==> config.mk <==
export PLATFORM = ihp-sg13g2
export DESIGN_NAME = wu_mem_arb
export DESIGN_NICKNAME = d
export VERILOG_FILES = /design/src/rtl/wu_mem_arb.sv
export SDC_FILE = /design/constraint.sdc
export NUM_CORES = 1
export LEC_CHECK = 0
export BUFFER_PORTS_ARGS = -buffer_cell sg13g2_buf_2
export CELL_PAD_IN_SITES_DETAIL_PLACEMENT = 1
export CELL_PAD_IN_SITES_GLOBAL_PLACEMENT = 2
export CORE_MARGIN = 20
export CORE_UTILIZATION = 40
export DETAILED_ROUTE_END_ITERATION = 8
export MAX_ROUTING_LAYER = Metal4
export PLACE_DENSITY = 0.9
export SYNTH_ARGS = -nofsm -noshare
export SYNTH_HDL_FRONTEND = slang
export SYNTH_SLANG_ARGS = --single-unit
==> constraint.sdc <==
create_clock -name clk -period 1.43 [get_ports clk]
set_input_delay 0.143 -clock clk [delete_from_list [all_inputs] [get_ports clk]]
set_output_delay 0.143 -clock clk [all_outputs]
set_load 0.02 [all_outputs]
==> src/rtl/wu_mem_arb.sv <==
// wu_mem_arb: arbitrates the WU instruction memory between fetch reads
// (buffered in an in-order skid FIFO) and system load writes. Writes win
// for up to WR_BURST consecutive grants while a read waits, then one read
// is forced through. Memory strobes are registered one cycle after grant;
// read data returns RD_LAT cycles after the read strobe, in issue order.
module wu_mem_arb #(
    parameter int unsigned ADDR_W     = 16,
    parameter int unsigned DATA_W     = 32,
    parameter int unsigned SKID_DEPTH = 8,
    parameter int unsigned WR_BURST   = 4,
    parameter int unsigned RD_LAT     = 2
) (
    input  logic              clk,
    input  logic              reset_poweron_n,
    input  logic              wuf__wuma__read,
    input  logic [ADDR_W-1:0] wuf__wuma__addr,
    output logic              wuma__wuf__stall,
    input  logic              sys__wuma__wr_valid,
    input  logic [ADDR_W-1:0] sys__wuma__wr_addr,
    input  logic [DATA_W-1:0] sys__wuma__wr_data,
    output logic              wuma__sys__wr_ready,
    input  logic              wud__wuma__stall,
    output logic              wuma__wum__read,
    output logic              wuma__wum__write,
    output logic [ADDR_W-1:0] wuma__wum__addr,
    output logic [DATA_W-1:0] wuma__wum__wdata,
    input  logic [DATA_W-1:0] wum__wuma__rdata,
    output logic              wuma__wud__rdata_valid,
    output logic [DATA_W-1:0] wuma__wud__rdata,
    output logic              wuma__err
);

    localparam int unsigned PTR_W    = (SKID_DEPTH > 1) ? $clog2(SKID_DEPTH) : 1;
    localparam int unsigned CNT_W    = $clog2(SKID_DEPTH + 1);
    localparam int unsigned WRC_W    = $clog2(WR_BURST + 1);
    // Two reads may still arrive after stall is seen, plus one in the
    // stall register itself, hence the three-entry margin.
    localparam int unsigned STALL_TH = (SKID_DEPTH > 3) ? (SKID_DEPTH - 3) : 0;

    // Skid FIFO storage and bookkeeping
    logic [ADDR_W-1:0] fifo_mem_q [SKID_DEPTH];
    logic [PTR_W-1:0]  wr_ptr_q, wr_ptr_d;
    logic [PTR_W-1:0]  rd_ptr_q, rd_ptr_d;
    logic [CNT_W-1:0]  count_q, count_d;

    // Arbitration state and flags
    logic [WRC_W-1:0]  wr_cnt_q, wr_cnt_d;
    logic              err_q, err_d;
    logic              stall_q, stall_d;

    // Registered memory interface
    logic              mem_rd_q, mem_rd_d;
    logic              mem_wr_q, mem_wr_d;
    logic [ADDR_W-1:0] mem_addr_q, mem_addr_d;
    logic [DATA_W-1:0] mem_wdata_q, mem_wdata_d;

    // Read-return valid pipeline
    logic [RD_LAT-1:0] vpipe_q, vpipe_d;

    // Combinational decision signals
    logic              fifo_full;
    logic              fifo_empty;
    logic              push_ok;
    logic              push_drop;
    logic              rd_elig;
    logic              wr_elig;
    logic              grant_wr;
    logic              grant_rd;
    logic [ADDR_W-1:0] fifo_head;

    function automatic logic [PTR_W-1:0] ptr_inc(input logic [PTR_W-1:0] p);
        return (p == PTR_W'(SKID_DEPTH - 1)) ? '0 : p + 1'b1;
    endfunction

    // Eligibility and single-grant arbitration for this cycle
    always_comb begin
        fifo_full  = (count_q == CNT_W'(SKID_DEPTH));
        fifo_empty = (count_q == '0);
        fifo_head  = fifo_mem_q[rd_ptr_q];
        push_ok    = wuf__wuma__read && !fifo_full;
        push_drop  = wuf__wuma__read && fifo_full;
        rd_elig    = !fifo_empty && !wud__wuma__stall;
        wr_elig    = sys__wuma__wr_valid;
        grant_wr   = wr_elig && (!rd_elig || (wr_cnt_q < WRC_W'(WR_BURST)));
        grant_rd   = rd_elig && !grant_wr;
    end

    // FIFO pointers, occupancy, sticky overflow and registered stall
    always_comb begin
        wr_ptr_d = push_ok  ? ptr_inc(wr_ptr_q) : wr_ptr_q;
        rd_ptr_d = grant_rd ? ptr_inc(rd_ptr_q) : rd_ptr_q;
        count_d  = count_q;
        if (push_ok && !grant_rd) begin
            count_d = count_q + 1'b1;
        end else if (!push_ok && grant_rd) begin
            count_d = count_q - 1'b1;
        end
        err_d   = err_q || push_drop;
        stall_d = (count_d >= CNT_W'(STALL_TH)) || wud__wuma__stall || grant_wr;
    end

    // Write-burst counter: only counts writes that actually starve a read
    always_comb begin
        wr_cnt_d = wr_cnt_q;
        if (grant_rd || !rd_elig) begin
            wr_cnt_d = '0;
        end else if (grant_wr && (wr_cnt_q != WRC_W'(WR_BURST))) begin
            wr_cnt_d = wr_cnt_q + 1'b1;
        end
    end

    // Next memory command; address and data hold when idle
    always_comb begin
        mem_rd_d    = grant_rd;
        mem_wr_d    = grant_wr;
        mem_addr_d  = mem_addr_q;
        mem_wdata_d = mem_wdata_q;
        if (grant_rd) begin
            mem_addr_d = fifo_head;
        end else if (grant_wr) begin
            mem_addr_d  = sys__wuma__wr_addr;
            mem_wdata_d = sys__wuma__wr_data;
        end
    end

    // Valid pipeline fed by the issued read strobe
    always_comb begin
        vpipe_d    = vpipe_q;
        vpipe_d[0] = mem_rd_q;
        for (int unsigned i = 1; i < RD_LAT; i++) begin
            vpipe_d[i] = vpipe_q[i-1];
        end
    end

    // FIFO storage needs no reset: entries are only read behind the pointers
    always_ff @(posedge clk) begin
        if (push_ok) begin
            fifo_mem_q[wr_ptr_q] <= wuf__wuma__addr;
        end
    end

    // State registers
    always_ff @(posedge clk or negedge reset_poweron_n) begin
        if (!reset_poweron_n) begin
            wr_ptr_q    <= '0;
            rd_ptr_q    <= '0;
            count_q     <= '0;
            wr_cnt_q    <= '0;
            err_q       <= 1'b0;
            stall_q     <= 1'b0;
            mem_rd_q    <= 1'b0;
            mem_wr_q    <= 1'b0;
            mem_addr_q  <= '0;
            mem_wdata_q <= '0;
            vpipe_q     <= '0;
        end else begin
            wr_ptr_q    <= wr_ptr_d;
            rd_ptr_q    <= rd_ptr_d;
            count_q     <= count_d;
            wr_cnt_q    <= wr_cnt_d;
            err_q       <= err_d;
            stall_q     <= stall_d;
            mem_rd_q    <= mem_rd_d;
            mem_wr_q    <= mem_wr_d;
            mem_addr_q  <= mem_addr_d;
            mem_wdata_q <= mem_wdata_d;
            vpipe_q     <= vpipe_d;
        end
    end

    // Output drive; read data is gated so it reads 0 when not valid
    always_comb begin
        wuma__sys__wr_ready    = grant_wr;
        wuma__wuf__stall       = stall_q;
        wuma__err              = err_q;
        wuma__wum__read        = mem_rd_q;
        wuma__wum__write       = mem_wr_q;
        wuma__wum__addr        = mem_addr_q;
        wuma__wum__wdata       = mem_wdata_q;
        wuma__wud__rdata_valid = vpipe_q[RD_LAT-1];
        wuma__wud__rdata       = vpipe_q[RD_LAT-1] ? wum__wuma__rdata : '0;
    end

endmodule

# Word-level counts from Yosys, hierarchy flattened
# Memory sizes are Yosys's and may differ from the RTL's.
# Cells that the tools add are included.
[totals] regBits=67 ramBits=128 inputBits=101 out_inout_bits=86 n_memories=1
[mem_list] memory="fifo_mem_q" depth=8 word_bits=16 read_ports=1 rd_ports_with_merged_regs=0 write_ports=1 line_no="41" rtl="logic [ADDR_W-1:0] fifo_mem_q [SKID_DEPTH];"
[classes] n_addsub=5 n_lt_le_gt_ge=2 n_eq_ne=4 n_mux=11 bitwise_logic=1 reduce_logical=24
[op_table] op="two-way mux 16 bit" count=2
[op_table] op="two-way mux 32 bit" count=1
[op_table] op="two-way mux 3 bit" count=4
[op_table] op="adder 3 x 1 -> 3 bit, second input constant" count=3
[op_table] op="logical AND 1 bit" count=8
[op_table] op="two-way mux 4 bit" count=2
[op_table] op="zero test 1 bit" count=7
[op_table] op="equality test 3 bit, second input constant" count=2
[op_table] op="logical OR 1 bit" count=5
[op_table] op="adder 4 x 1 -> 4 bit, second input constant" count=1
[op_table] op="equality test 4 bit, second input constant" count=1
[op_table] op=">= comparator 4 x 3 -> 1 bit, second input constant" count=1
[op_table] op="zero test 4 bit" count=1
[op_table] op="nonzero test 2 bit" count=2
[op_table] op="subtractor 4 x 1 -> 4 bit, second input constant" count=1
[op_table] op="< comparator 3 bit, second input constant" count=1
[op_table] op="!= test 3 bit, second input constant" count=1
[op_table] op="two-way mux 1 bit" count=2
[op_table] op="AND reduction 2 bit" count=1
[op_table] op="inverter 1 bit" count=1

# Depth between registers and ports, before layout
# Gate-level depths: netlist of run 1.
[logic_depth] depth_word=14 ltp_mapped=9

# Least setup slack after synthesis of run 1
# Ideal clock, no wire load.
[synth_path] path_kind="register -> register" startpoint="register count_q[2]" endpoint="register mem_wdata_q[0] (netlist: wuma__wum__wdata[0])" setup_ns=0.122 t_arrival_ns=1.068 required_time_ns=1.308 path_slack_ns=0.239 path_stages_with_launch=9 cell_sequence="dfrbpq_1 > buf_8 > nor4_2 > or3_1 > buf_8 > and2_1 > buf_8 > buf_8 > mux2_1"
[synth_via] elab_chain_cells=10
[synth_lines] element="from (decl)" line_no="44" rtl="logic [CNT_W-1:0] count_q, count_d;"
[synth_lines] element="from (signal assigned)" line_no="159" rtl="count_q <= count_d;"
[synth_lines] element="zero test 4 bit (*)" line_no="78" rtl="fifo_empty = (count_q == '0);"
[synth_lines] element="zero test 1 bit (*)" line_no="82" rtl="rd_elig = !fifo_empty && !wud__wuma__stall;"
[synth_lines] element="logical AND 1 bit (*)" line_no="82"
[synth_lines] element="zero test 1 bit" line_no="84" rtl="grant_wr = wr_elig && (!rd_elig || (wr_cnt_q < WRC_W'(WR_BURST)));"
[synth_lines] element="logical OR 1 bit" line_no="84"
[synth_lines] element="logical AND 1 bit" line_no="84"
[synth_lines] element="zero test 1 bit" line_no="85" rtl="grant_rd = rd_elig && !grant_wr;"
[synth_lines] element="logical AND 1 bit" line_no="85"
[synth_lines] element="inverter 1 bit (no source line)"
[synth_lines] element="AND reduction 2 bit (no source line) (*)"
[synth_lines] element="to (signal assigned)" line_no="166" rtl="mem_wdata_q <= mem_wdata_d;"
[synth_lines] element="to (decl)" line_no="55" rtl="logic [DATA_W-1:0] mem_wdata_q, mem_wdata_d;"
# Mark *: on every way between the ends. The rest lies on a longest branch, timed or not.
# A chain may end at the register's enable or synchronous reset.

# Worst setup path after layout of run 1
[layout_path] startpoint="register count_q[0]" endpoint="output wuma__sys__wr_ready"
[layout_via] elab_chain_cells=6
[layout_lines] element="zero test 4 bit" line_no="78"
[layout_lines] element="zero test 1 bit" line_no="82"
[layout_lines] element="logical AND 1 bit" line_no="82"
[layout_lines] element="zero test 1 bit" line_no="84"
[layout_lines] element="logical OR 1 bit" line_no="84"
[layout_lines] element="logical AND 1 bit" line_no="84"
[layout_lines] element="to (decl)" line_no="21" rtl="output logic wuma__sys__wr_ready,"
# Every way passes these cells.

==> results of run 1 <==
## metal layers
metal   vias up  track usage, %  share of wire (%)  wire length, µm
Metal5        -               -                  0                0
Metal1     3306               -                  -                -
Metal2     3087            21.1                 53            20300
Metal3       86            13.3                 45            17100
Metal4        0           0.141                1.6              619
## layout make-up
class	count	area [µm²]
clock buffer	49	1500
multi-input combinational	360	5920
inverter	25	138
sequential	195	9560
timing repair buffer	337	3530
tie	128	929
clock inverter	3	16.3
fill	2412	19200
## flip-flops by register name (all words and copies together), names as in the netlist
signal / count
vpipe_q: 2
wuma__wuf__stall: 1
wuma__wum__addr: 16
wr_ptr_q: 3
wuma__wum__wdata: 32
wr_cnt_q: 3
wuma__wum__read: 1
wuma__err: 1
count_q: 4
rd_ptr_q: 3
wuma__wum__write: 1
fifo_mem_q: 128
## power breakdown
part	internal, mW	switching [mW]	total (mW)
Combinational	3.19	2.19	5.38
Sequential	10.4	0.869	11.2
Clock	3.33	1.69	5.02
## critical path: stages, from the launching register on
cell and delay [ns]:
dfrbpq_2 0.20, nor4_2 0.15, or3_1 0.11, and2_2 0.12, buf_8 0.09, buf_16 0.08, buf_8 0.07
## worst max path at each step
| stage | start | depth (start not counted) | endpoint | slack (ns) |
|---|---|---|---|---|
| 5_1_grt | count_q[3] | 6 | wuma__sys__wr_ready | 0.002 |
| 6_report | count_q[0] | 6 | wuma__sys__wr_ready | 0.09 |
| 3_3_place_gp | count_q[0] | 5 | fifo_mem_q[3][12] | 0.07 |
| 4_1_cts | count_q[2] | 6 | wuma__sys__wr_ready | 0.02 |
| 2_1_floorplan | count_q[2] | 8 | wuma__wum__wdata[0] | 0.24 |
| 3_5_place_dp | count_q[0] | 5 | fifo_mem_q[3][4] | 0.06 |
## cell families after synthesis
family	after synthesis
XOR/XNOR	8
buffers and inverters	98
flip-flops	195
AND/OR/NAND/NOR	110
other	1
multiplexers	193
AO/OA/AOI/OAI	49
## per-stage QoR
| step | instances | hold slack [ns] | instance area [µm²] | utilization, % |
|---|---|---|---|---|
| 3_3_place_gp | 981 | 0.186 | 19000 | 46.7 |
| 5_1_grt | 1097 | 0.00436 | 21600 | 53.0 |
| 6_report | 1097 | 0.0301 | 21600 | 53.0 |
| 2_1_floorplan | 781 | 0.184 | 17600 | - |
| 3_5_place_dp | 981 | 0.188 | 19000 | 46.7 |
| 4_1_cts | 1084 | 0.000674 | 21400 | 52.5 |
## layout by cell type, fill, tap and decap left out, types with 5 or more instances in the layout
cell	instances
a21oi_1	5
a221oi_1	34
and2_1	33
buf_1	65
buf_16	17
buf_2	202
buf_8	41
dfrbpq_1	192
dlygate4sd3_1	57
inv_1	27
mux2_1	161
mux4_1	32
nand3_1	5
nand4_1	8
nor2_1	20
nor2b_1	17
nor3_1	7
nor4_1	5
o21ai_1	7
tiehi	128
xnor2_1	6
## timing repair
item | in CTS | in global routing
hold buffers | 50 | 7
gates resized for setup | 7 | 2
hold endpoints to repair | 52 | 21
pin swaps | 1 | 2
setup buffers | 1 | 6
setup endpoints to repair | 1 | 3
==> run_results.csv, run 1 <==
group,metric,value,unit
status,status,"finished, violations left",
status,violations,"fanout limit",
global_route,gr-total-overflow,0,
cts,clk_pin_slew,0.03,ns
yosys,synth_area_per_cell,25.4,µm²
yosys,seq_area_frac_synth,57.4,%
floorplanning,start_util,40.8,%
yosys,synth_top_area_share,57.4,%
layout,drive_gt1_share,24.9,%
floorplanning,core,40800,µm²
worst_hold_path,holdPathStages,2,
yosys,synth_warnings,1,
global_route,grt_pass1_wl,55900,µm
global_route,grt_use_total,11.7,%
yosys,syn_inst,654,
sta,finalWorstSetupSlack,0.0940,ns
worst_hold_path,min-delay-start,"wuf__wuma__addr[15]",
cts,cts_root_buf,"buf_8",
routing,ant_nets,0,
global_route,grt_max_degree,17,
routing,drt_wl_total,38100,µm
floorplanning,pin_count,187,
place,place_worst_setup_slack,0.0617,ns
yosys,yosysTopAreaCell,"dfrbpq_1",
pwr,leakagePower,1280,nW
setup_path,cp.required,1.29,ns
setup_path,reg2reg_from,"count_q[1]",
routing,via_per_inst,5.91,
sta,clock_skew,0.0136,ns
floorplanning,die_w,244,µm
cts,clockBufferDepth,3,
layout,syn2layout_area_growth,29.8,%
sta,drv_fanout,1,
sta,fmax,749,MHz
worst_hold_path,hp-class,"input pin to flip-flop",
yosys,synthXorXnorAreaFrac,0.698,%
yosys,ys.flop_type,"dfrbpq_1",
place,io_buffers,186,
pwr,irDropWorstVdd,18.3,mV
global_route,grt_pass1_vias,7131,
yosys,muxShareOfSynthArea,24.9,%
cts,cts_sinks,195,
layout,fin_nets,1197,
yosys,synth_comb_area_leader,"multiplexers",
cts,cts_htree_levels,5,
layout,n_antenna_cell,0,
pwr,power,21.6,mW
setup_path,r2r-end,"fifo_mem_q[3][1]",
routing,drtIter0Drc,306,
sta,max-slew-margin-rel,85.3,%
floorplanning,die_h,244,µm
yosys,synth-simple-area-share,6.13,%
pwr,power_density,1000,nW/µm²
cts,cts_buffers,49,
sta,period_minus_slack,1.34,ns
sta,finalCritPeriodShare,93.4,%
place,dpl.hpwl,27800,µm
sta,setup_viol,0,
cts,cts_tree,"done",
yosys,synthTopCellsByArea,"dfrbpq_1, mux2_1, mux4_1",
flow_run,drv_cap,0,
setup_path,worstPathArrival,1.19,ns
routing,drt_pass1_iterations,4,
yosys,yosysMostFrequentCell,"dfrbpq_1",
setup_path,r2r_setup_slack,0.11,ns
setup_path,r2r_cells,5,
yosys,yosys-top-cells-count,"dfrbpq_1, mux2_1, a221oi_1, and2_1, buf_1",
global_route,antenna_found_initial,0,
place,globalplace.congestion,0.606,
yosys,netlist_area,16600,µm²
setup_path,crit_type,"flip-flop to primary output",
setup_path,end_kind,"primary output",
cts,clk-insertion-delay-late,0.39,ns
worst_hold_path,min_to,"fifo_mem_q[7][15]",
setup_path,worst_setup_path_start_kind,"flip-flop",
floorplanning,die-area,59500,µm²
routing,dr_total_vias,6479,
sta,rsz0062_at_grt,"no",
yosys,ys_seq_elements,195,
routing,drc,0,
yosys,ys_types,32,
routing,wl_per_cell,34.7,µm
sta,tns,0,ns
setup_path,cp_max_fo,8,
floorplanning,nWellTaps,0,
yosys,synth_compound_area_share,3.86,%
floorplanning,rows,53,
sta,hold_violations,0,
sta,slew_violations,0,
sta,worst_pin_slew,0.369,ns
(Power assumes the default switching activity.)
==> run 2, diff against run 1 <==
- CORE_MARGIN: 20 -> not set
- CORE_UTILIZATION: 40 -> 25
- PLACE_DENSITY: 0.9 -> 0.63
==> run 2 against run 1 <==
The flow still finishes with violations (fanout limit). Sequential share of layout area is 0.053 points lower. Power fell by 0.35%. Worst hold slack got worse by 0.010 ns. First-iteration DRC count fell by 15%. Register-to-register slack is essentially flat. Global-route usage is 3.8 points lower. Utilization shrank 20 points. Worst setup slack gained 0.0073 ns. Largest power group unchanged. Via count shrank 4.8%. Critical path type unchanged. Clock skew shrank 0.0078 ns.
==> run_results.csv, run 2 (synthesis results as in run 1) <==
group,metric,value,unit
setup_path,reg2reg_from,"count_q[1]",
setup_path,cp_slowest_cell,"dfrbpq_2",
pwr,combPwrFrac,25.0,%
setup_path,cpLargestDelayFamily,"simple AND/OR/NAND/NOR gates",
layout,fill_cells,4395,
setup_path,crit_top_cell,"buf_16",
cts,cts_tree,"done",
layout,finalNonFillerCells,1093,
status,violations,"fanout limit",
pwr,power_density,997,nW/µm²
routing,drt_wl_total,37000,µm
setup_path,worstPathArrival,1.19,ns
pwr,sequentialPowerShare,51.8,%
layout,multiInputGateArea,5920,µm²
setup_path,worstSetupEndpoint,"wuma__sys__wr_ready",
sta,whs,0.0201,ns
setup_path,end_kind,"primary output",
sta,hold_violations,0,
cts,cts_buffers,49,
worst_hold_path,hp-class,"input pin to flip-flop",
sta,setup_viol,0,
cts,cts_sinks,195,
place,post-place-cells,986,
sta,drv_fanout,1,
cts,cts_root_buf,"buf_8",
pwr,irDropWorstVdd,16.7,mV
layout,largest_reg_flops,128,
setup_path,crit_start,"count_q[0]",
setup_path,r2r-end,"fifo_mem_q[6][5]",
pwr,power,21.6,mW
sta,clock_skew,0.00582,ns
routing,drtIter0Drc,259,
floorplanning,die_h,293,µm
pwr,p_sw_share,21.6,%
sta,slew_violations,0,
floorplanning,pin_count,187,
pwr,leakagePower,2800,nW
routing,drt_pass1_iterations,4,
setup_path,r2r_setup_slack,0.11,ns
cts,clockBufferDepth,3,
sta,max-slew-margin-rel,83.7,%
floorplanning,die-area,85800,µm²
global_route,grt_max_degree,17,
cts,clk-insertion-delay-late,0.37,ns
layout,syn2layout_area_growth,29.9,%
pwr,p_int,16.9,mW
setup_path,cp.required,1.29,ns
cts,cts_htree_levels,5,
place,io_buffers,186,
routing,via_per_inst,5.64,
place,dpl.hpwl,28400,µm
global_route,gr-total-overflow,0,
setup_path,cpPeakStageDelay,0.20,ns
pwr,switchingPower,4.66,mW
setup_path,cp_max_fo,7,
cts,clk_pin_slew,0.03,ns
setup_path,worst_setup_path_start_kind,"flip-flop",
status,status,"finished, violations left",
floorplanning,start_util,25.5,%
global_route,antenna_found_initial,0,
sta,fmax,753,MHz
sta,finalCritPeriodShare,92.9,%
layout,largest-register,"fifo_mem_q",
global_route,grt_pass1_wl,55200,µm
global_route,grt_use_total,7.85,%
setup_path,cp_num_cells,6,
setup_path,crit_type,"flip-flop to primary output",
layout,drive_gt1_share,24.8,%
flow_run,drv_cap,0,
pwr,clockPowerShare,23.2,%
layout,seqCellArea,9560,µm²
layout,n_antenna_cell,0,
layout,final_cell_mix,"dfrbpq_1, buf_2, mux2_1",
setup_path,path_buf_inv,3,
layout,final_common_cell,"dfrbpq_1",
sta,worst_pin_slew,0.409,ns
worst_hold_path,holdPathStages,2,
floorplanning,rows,67,
global_route,grt_pass1_vias,7131,
floorplanning,die_w,293,µm
layout,finalInstanceArea,21600,µm²
routing,wl_per_cell,33.9,µm
layout,fin_nets,1193,
sta,period_minus_slack,1.33,ns
routing,ant_nets,0,
setup_path,r2r_cells,5,
routing,dr_total_vias,6169,
floorplanning,nWellTaps,0,
floorplanning,core,65200,µm²
routing,drc,0,
setup_path,path_cells,"nor4_2 > or3_1 > and2_2 > buf_8 > buf_16 > buf_16",
place,place_area,19200,µm²
place,globalplace.congestion,0.582,
run 2: changes by cell type in the layout (fill, tap and decap cells not counted):
cell,previous run,this run
dlygate4sd3_1,57,50
buf_2,202,190
buf_1,65,69
buf_4,4,11
buf_8,41,44
dfrbpq_2,3,2
buf_16,17,18
dfrbpq_1,192,193
run 2: worst min path at each step:
stage	slack [ns]	to	start
after floorplan	0.18	vpipe_q[1]	vpipe_q[0]
after global placement	0.18	vpipe_q[1]	vpipe_q[0]
after detailed placement	0.19	vpipe_q[1]	vpipe_q[0]
after CTS	0.002	fifo_mem_q[5][10]	wuf__wuma__addr[10]
after global routing	0.0006	fifo_mem_q[5][10]	wuf__wuma__addr[10]
final	0.02	fifo_mem_q[0][6]	wuf__wuma__addr[6]
run 2: metal layers:
metal | vias to the layer above | global-route usage, % | wire (µm)
Metal3 | 16 | 10.0 | 18200
Metal2 | 2865 | 13.0 | 18700
Metal5 | - | - | 0
Metal1 | 3288 | - | -
Metal4 | 0 | 0 | 87
run 2: what timing repair did:
item | in CTS | in global routing
endpoints found under the hold margin | 49 | 1
hold buffers | 49 | 1
gates resized for setup | 6 | 2
setup endpoints to repair | 1 | 7
gates cloned | 0 | 0
setup buffers | 1 | 4
pin swaps | 2 | 3
run 2: final cells by class:
| class | count | area share, % |
|---|---|---|
| sequential | 195 | 44.2 |
| multi-input combinational | 360 | 27.4 |
| timing repair buffer | 333 | 16.4 |
| clock buffer | 49 | 6.96 |
| tie | 128 | 4.30 |
| inverter | 25 | 0.638 |
| clock inverter | 3 | 0.0755 |
run 2: power groups by stage:
stage | sequential, mW | clock [mW] | combinational [mW]
2_1_floorplan | 11.0 | 0 | 3.97
5_1_grt | 11.4 | 5.32 | 5.89
4_1_cts | 11.2 | 5.10 | 5.48
6_report | 11.2 | 5.00 | 5.39
3_3_place_gp | 11.2 | 0 | 5.34
3_5_place_dp | 11.2 | 0 | 5.36
run 2: metrics by stage:
stage / worst slack [ns] / TNS [ns] / util, %
floorplan: 0.239 / 0 / -
global placement: 0.0802 / 0 / 29.4
detailed placement: 0.0687 / 0 / 29.4
CTS: 0.0175 / 0 / 33.0
global route: -0.000486 / -0.000486 / 33.2
finish: 0.101 / 0 / 33.2
==> run 3, diff against run 2 <==
- CAP_MARGIN: not set -> 5
- CORE_MARGIN: not set -> 24
==> run 3 against run 2 <==
Non-clock buffer count grew 4. Utilization shrank 0.10 points. Global-route usage shrank 0.22 points. The run still ends with fanout limit unresolved. Flip-flop and latch count is the same. Via count grew 3.0%. Design area shrank 0.12%. Critical path type unchanged. Final cell count grew 0.37%. First-iteration DRC count grew 3.1%.
==> run_results.csv, run 3 (synthesis results as in run 1) <==
group,metric,value,unit
layout,syn2layout_area_growth,29.8,%
layout,largest_reg_flops,128,
floorplanning,pin_count,187,
sta,finalCritPeriodShare,93.9,%
sta,hold_violations,0,
setup_path,r2r_setup_slack,0.13,ns
routing,route.metal4.wl,412,µm
sta,worst_pin_slew,0.354,ns
routing,drtIter0Drc,267,
global_route,gr-total-overflow,0,
sta,slew_violations,0,
routing,ant_nets,0,
layout,final_cell_mix,"buf_2, dfrbpq_1, mux2_1",
setup_path,worstPathArrival,1.20,ns
setup_path,r2r-end,"fifo_mem_q[7][12]",
layout,n_antenna_cell,0,
setup_path,worst_setup_path_start_kind,"flip-flop",
floorplanning,start_util,25.5,%
cts,clk_pin_slew,0.03,ns
global_route,grt_use_total,7.63,%
floorplanning,nWellTaps,0,
sta,tns,0,ns
worst_hold_path,min_to,"wuma__wum__read",
global_route,antenna_found_initial,0,
worst_hold_path,hp-class,"input pin to flip-flop",
global_route,grt_pass1_wl,58100,µm
place,place_area,19100,µm²
place,io_buffers,186,
status,violations,"fanout limit",
cts,cts_tree,"done",
place,dpl.hpwl,30500,µm
setup_path,reg2reg_from,"count_q[2]",
worst_hold_path,holdPathStages,2,
status,status,"finished, violations left",
setup_path,crit_type,"flip-flop to primary output",
pwr,irDropWorstVdd,7.15,mV
routing,drt_pass1_iterations,4,
sta,fmax,745,MHz
sta,drv_fanout,1,
sta,whs,0.00783,ns
layout,seqCellArea,9560,µm²
place,globalplace.congestion,0.768,
cts,cts_root_buf,"buf_8",
floorplanning,core,65300,µm²
cts,cts_buffers,49,
floorplanning,rows,67,
layout,fin_nets,1197,
floorplanning,die_w,306,µm
sta,period_minus_slack,1.34,ns
floorplanning,die_h,306,µm
layout,final_common_cell,"buf_2",
pwr,power_density,999,nW/µm²
cts,cts_sinks,195,
cts,cts_htree_levels,5,
place,post-place-cells,986,
routing,wl_metal2,20200,µm
cts,clockBufferDepth,3,
sta,max-slew-margin-rel,85.9,%
layout,utilization,33.1,%
floorplanning,die-area,93600,µm²
routing,via_per_inst,5.79,
setup_path,cp_max_fo,6,
sta,clock_skew,0.00618,ns
sta,finalWorstSetupSlack,0.0877,ns
routing,dr_wl_metal3,19100,µm
sta,setup_viol,0,
routing,drc,0,
routing,wl_per_cell,36.3,µm
pwr,power,21.6,mW
routing,dr_total_vias,6356,
setup_path,cp.required,1.29,ns
setup_path,end_kind,"primary output",
layout,fill_cells,4402,
place,place_worst_setup_slack,0.0964,ns
layout,finalNonFillerCells,1097,
pwr,leakagePower,2810,nW
layout,multiInputGateArea,5920,µm²
layout,finalInstanceArea,21600,µm²
layout,largest-register,"fifo_mem_q",
cts,clk-insertion-delay-late,0.37,ns
worst_hold_path,min-delay-start,"wud__wuma__stall",
layout,drive_gt1_share,24.9,%
setup_path,r2r_cells,5,
flow_run,drv_cap,0,
global_route,grt_max_degree,17,
global_route,grt_pass1_vias,7187,
routing,drt_wl_total,39800,µm
[run 3: metal layers]
metal   part of all wire, %  GRT usage (%)
Metal3                   48           9.58
Metal5                    0              -
Metal2                   51           12.7
Metal4                  1.0         0.0819
[run 3: worst max-delay path, cell delays in order, from the launching register on]
cell      delay (ns)
dfrbpq_1        0.23
nor4_2          0.13
or3_1           0.12
and2_2          0.13
buf_8           0.09
buf_16          0.07
buf_16          0.06
[run 3: where the power goes]
part,internal (mW),switching [mW]
Clock,3.33,1.70
Sequential,10.4,0.837
Combinational,3.16,2.19
Total,16.8,4.73
[run 3: cell type report]
cell class / count / share of cell area (%)
multi-input combinational: 360 / 27.4
clock inverter: 3 / 0.0756
sequential: 195 / 44.3
tie: 128 / 4.30
inverter: 25 / 0.639
timing repair buffer: 337 / 16.3
clock buffer: 49 / 6.97
[run 3: worst max-delay path by stage]
stage | startpoint | endpoint | slack, ns | cells past startpoint
detailed placement | count_q[0] | fifo_mem_q[7][12] | 0.1 | 5
global placement | count_q[1] | fifo_mem_q[7][9] | 0.09 | 5
floorplan | count_q[2] | wuma__wum__wdata[0] | 0.24 | 8
global route | count_q[1] | wuma__sys__wr_ready | -0.0003 | 6
CTS | count_q[1] | wuma__sys__wr_ready | 0.0008 | 6
finish | count_q[3] | wuma__sys__wr_ready | 0.09 | 6
[run 3: what timing repair did]
| item | CTS | global route |
|---|---|---|
| endpoints found under the setup margin | 1 | 12 |
| setup buffers | 2 | 5 |
| pin swaps | 2 | 2 |
| resized for setup | 6 | 3 |
| hold buffers | 52 | 0 |
| endpoints found under the hold margin | 62 | 0 |
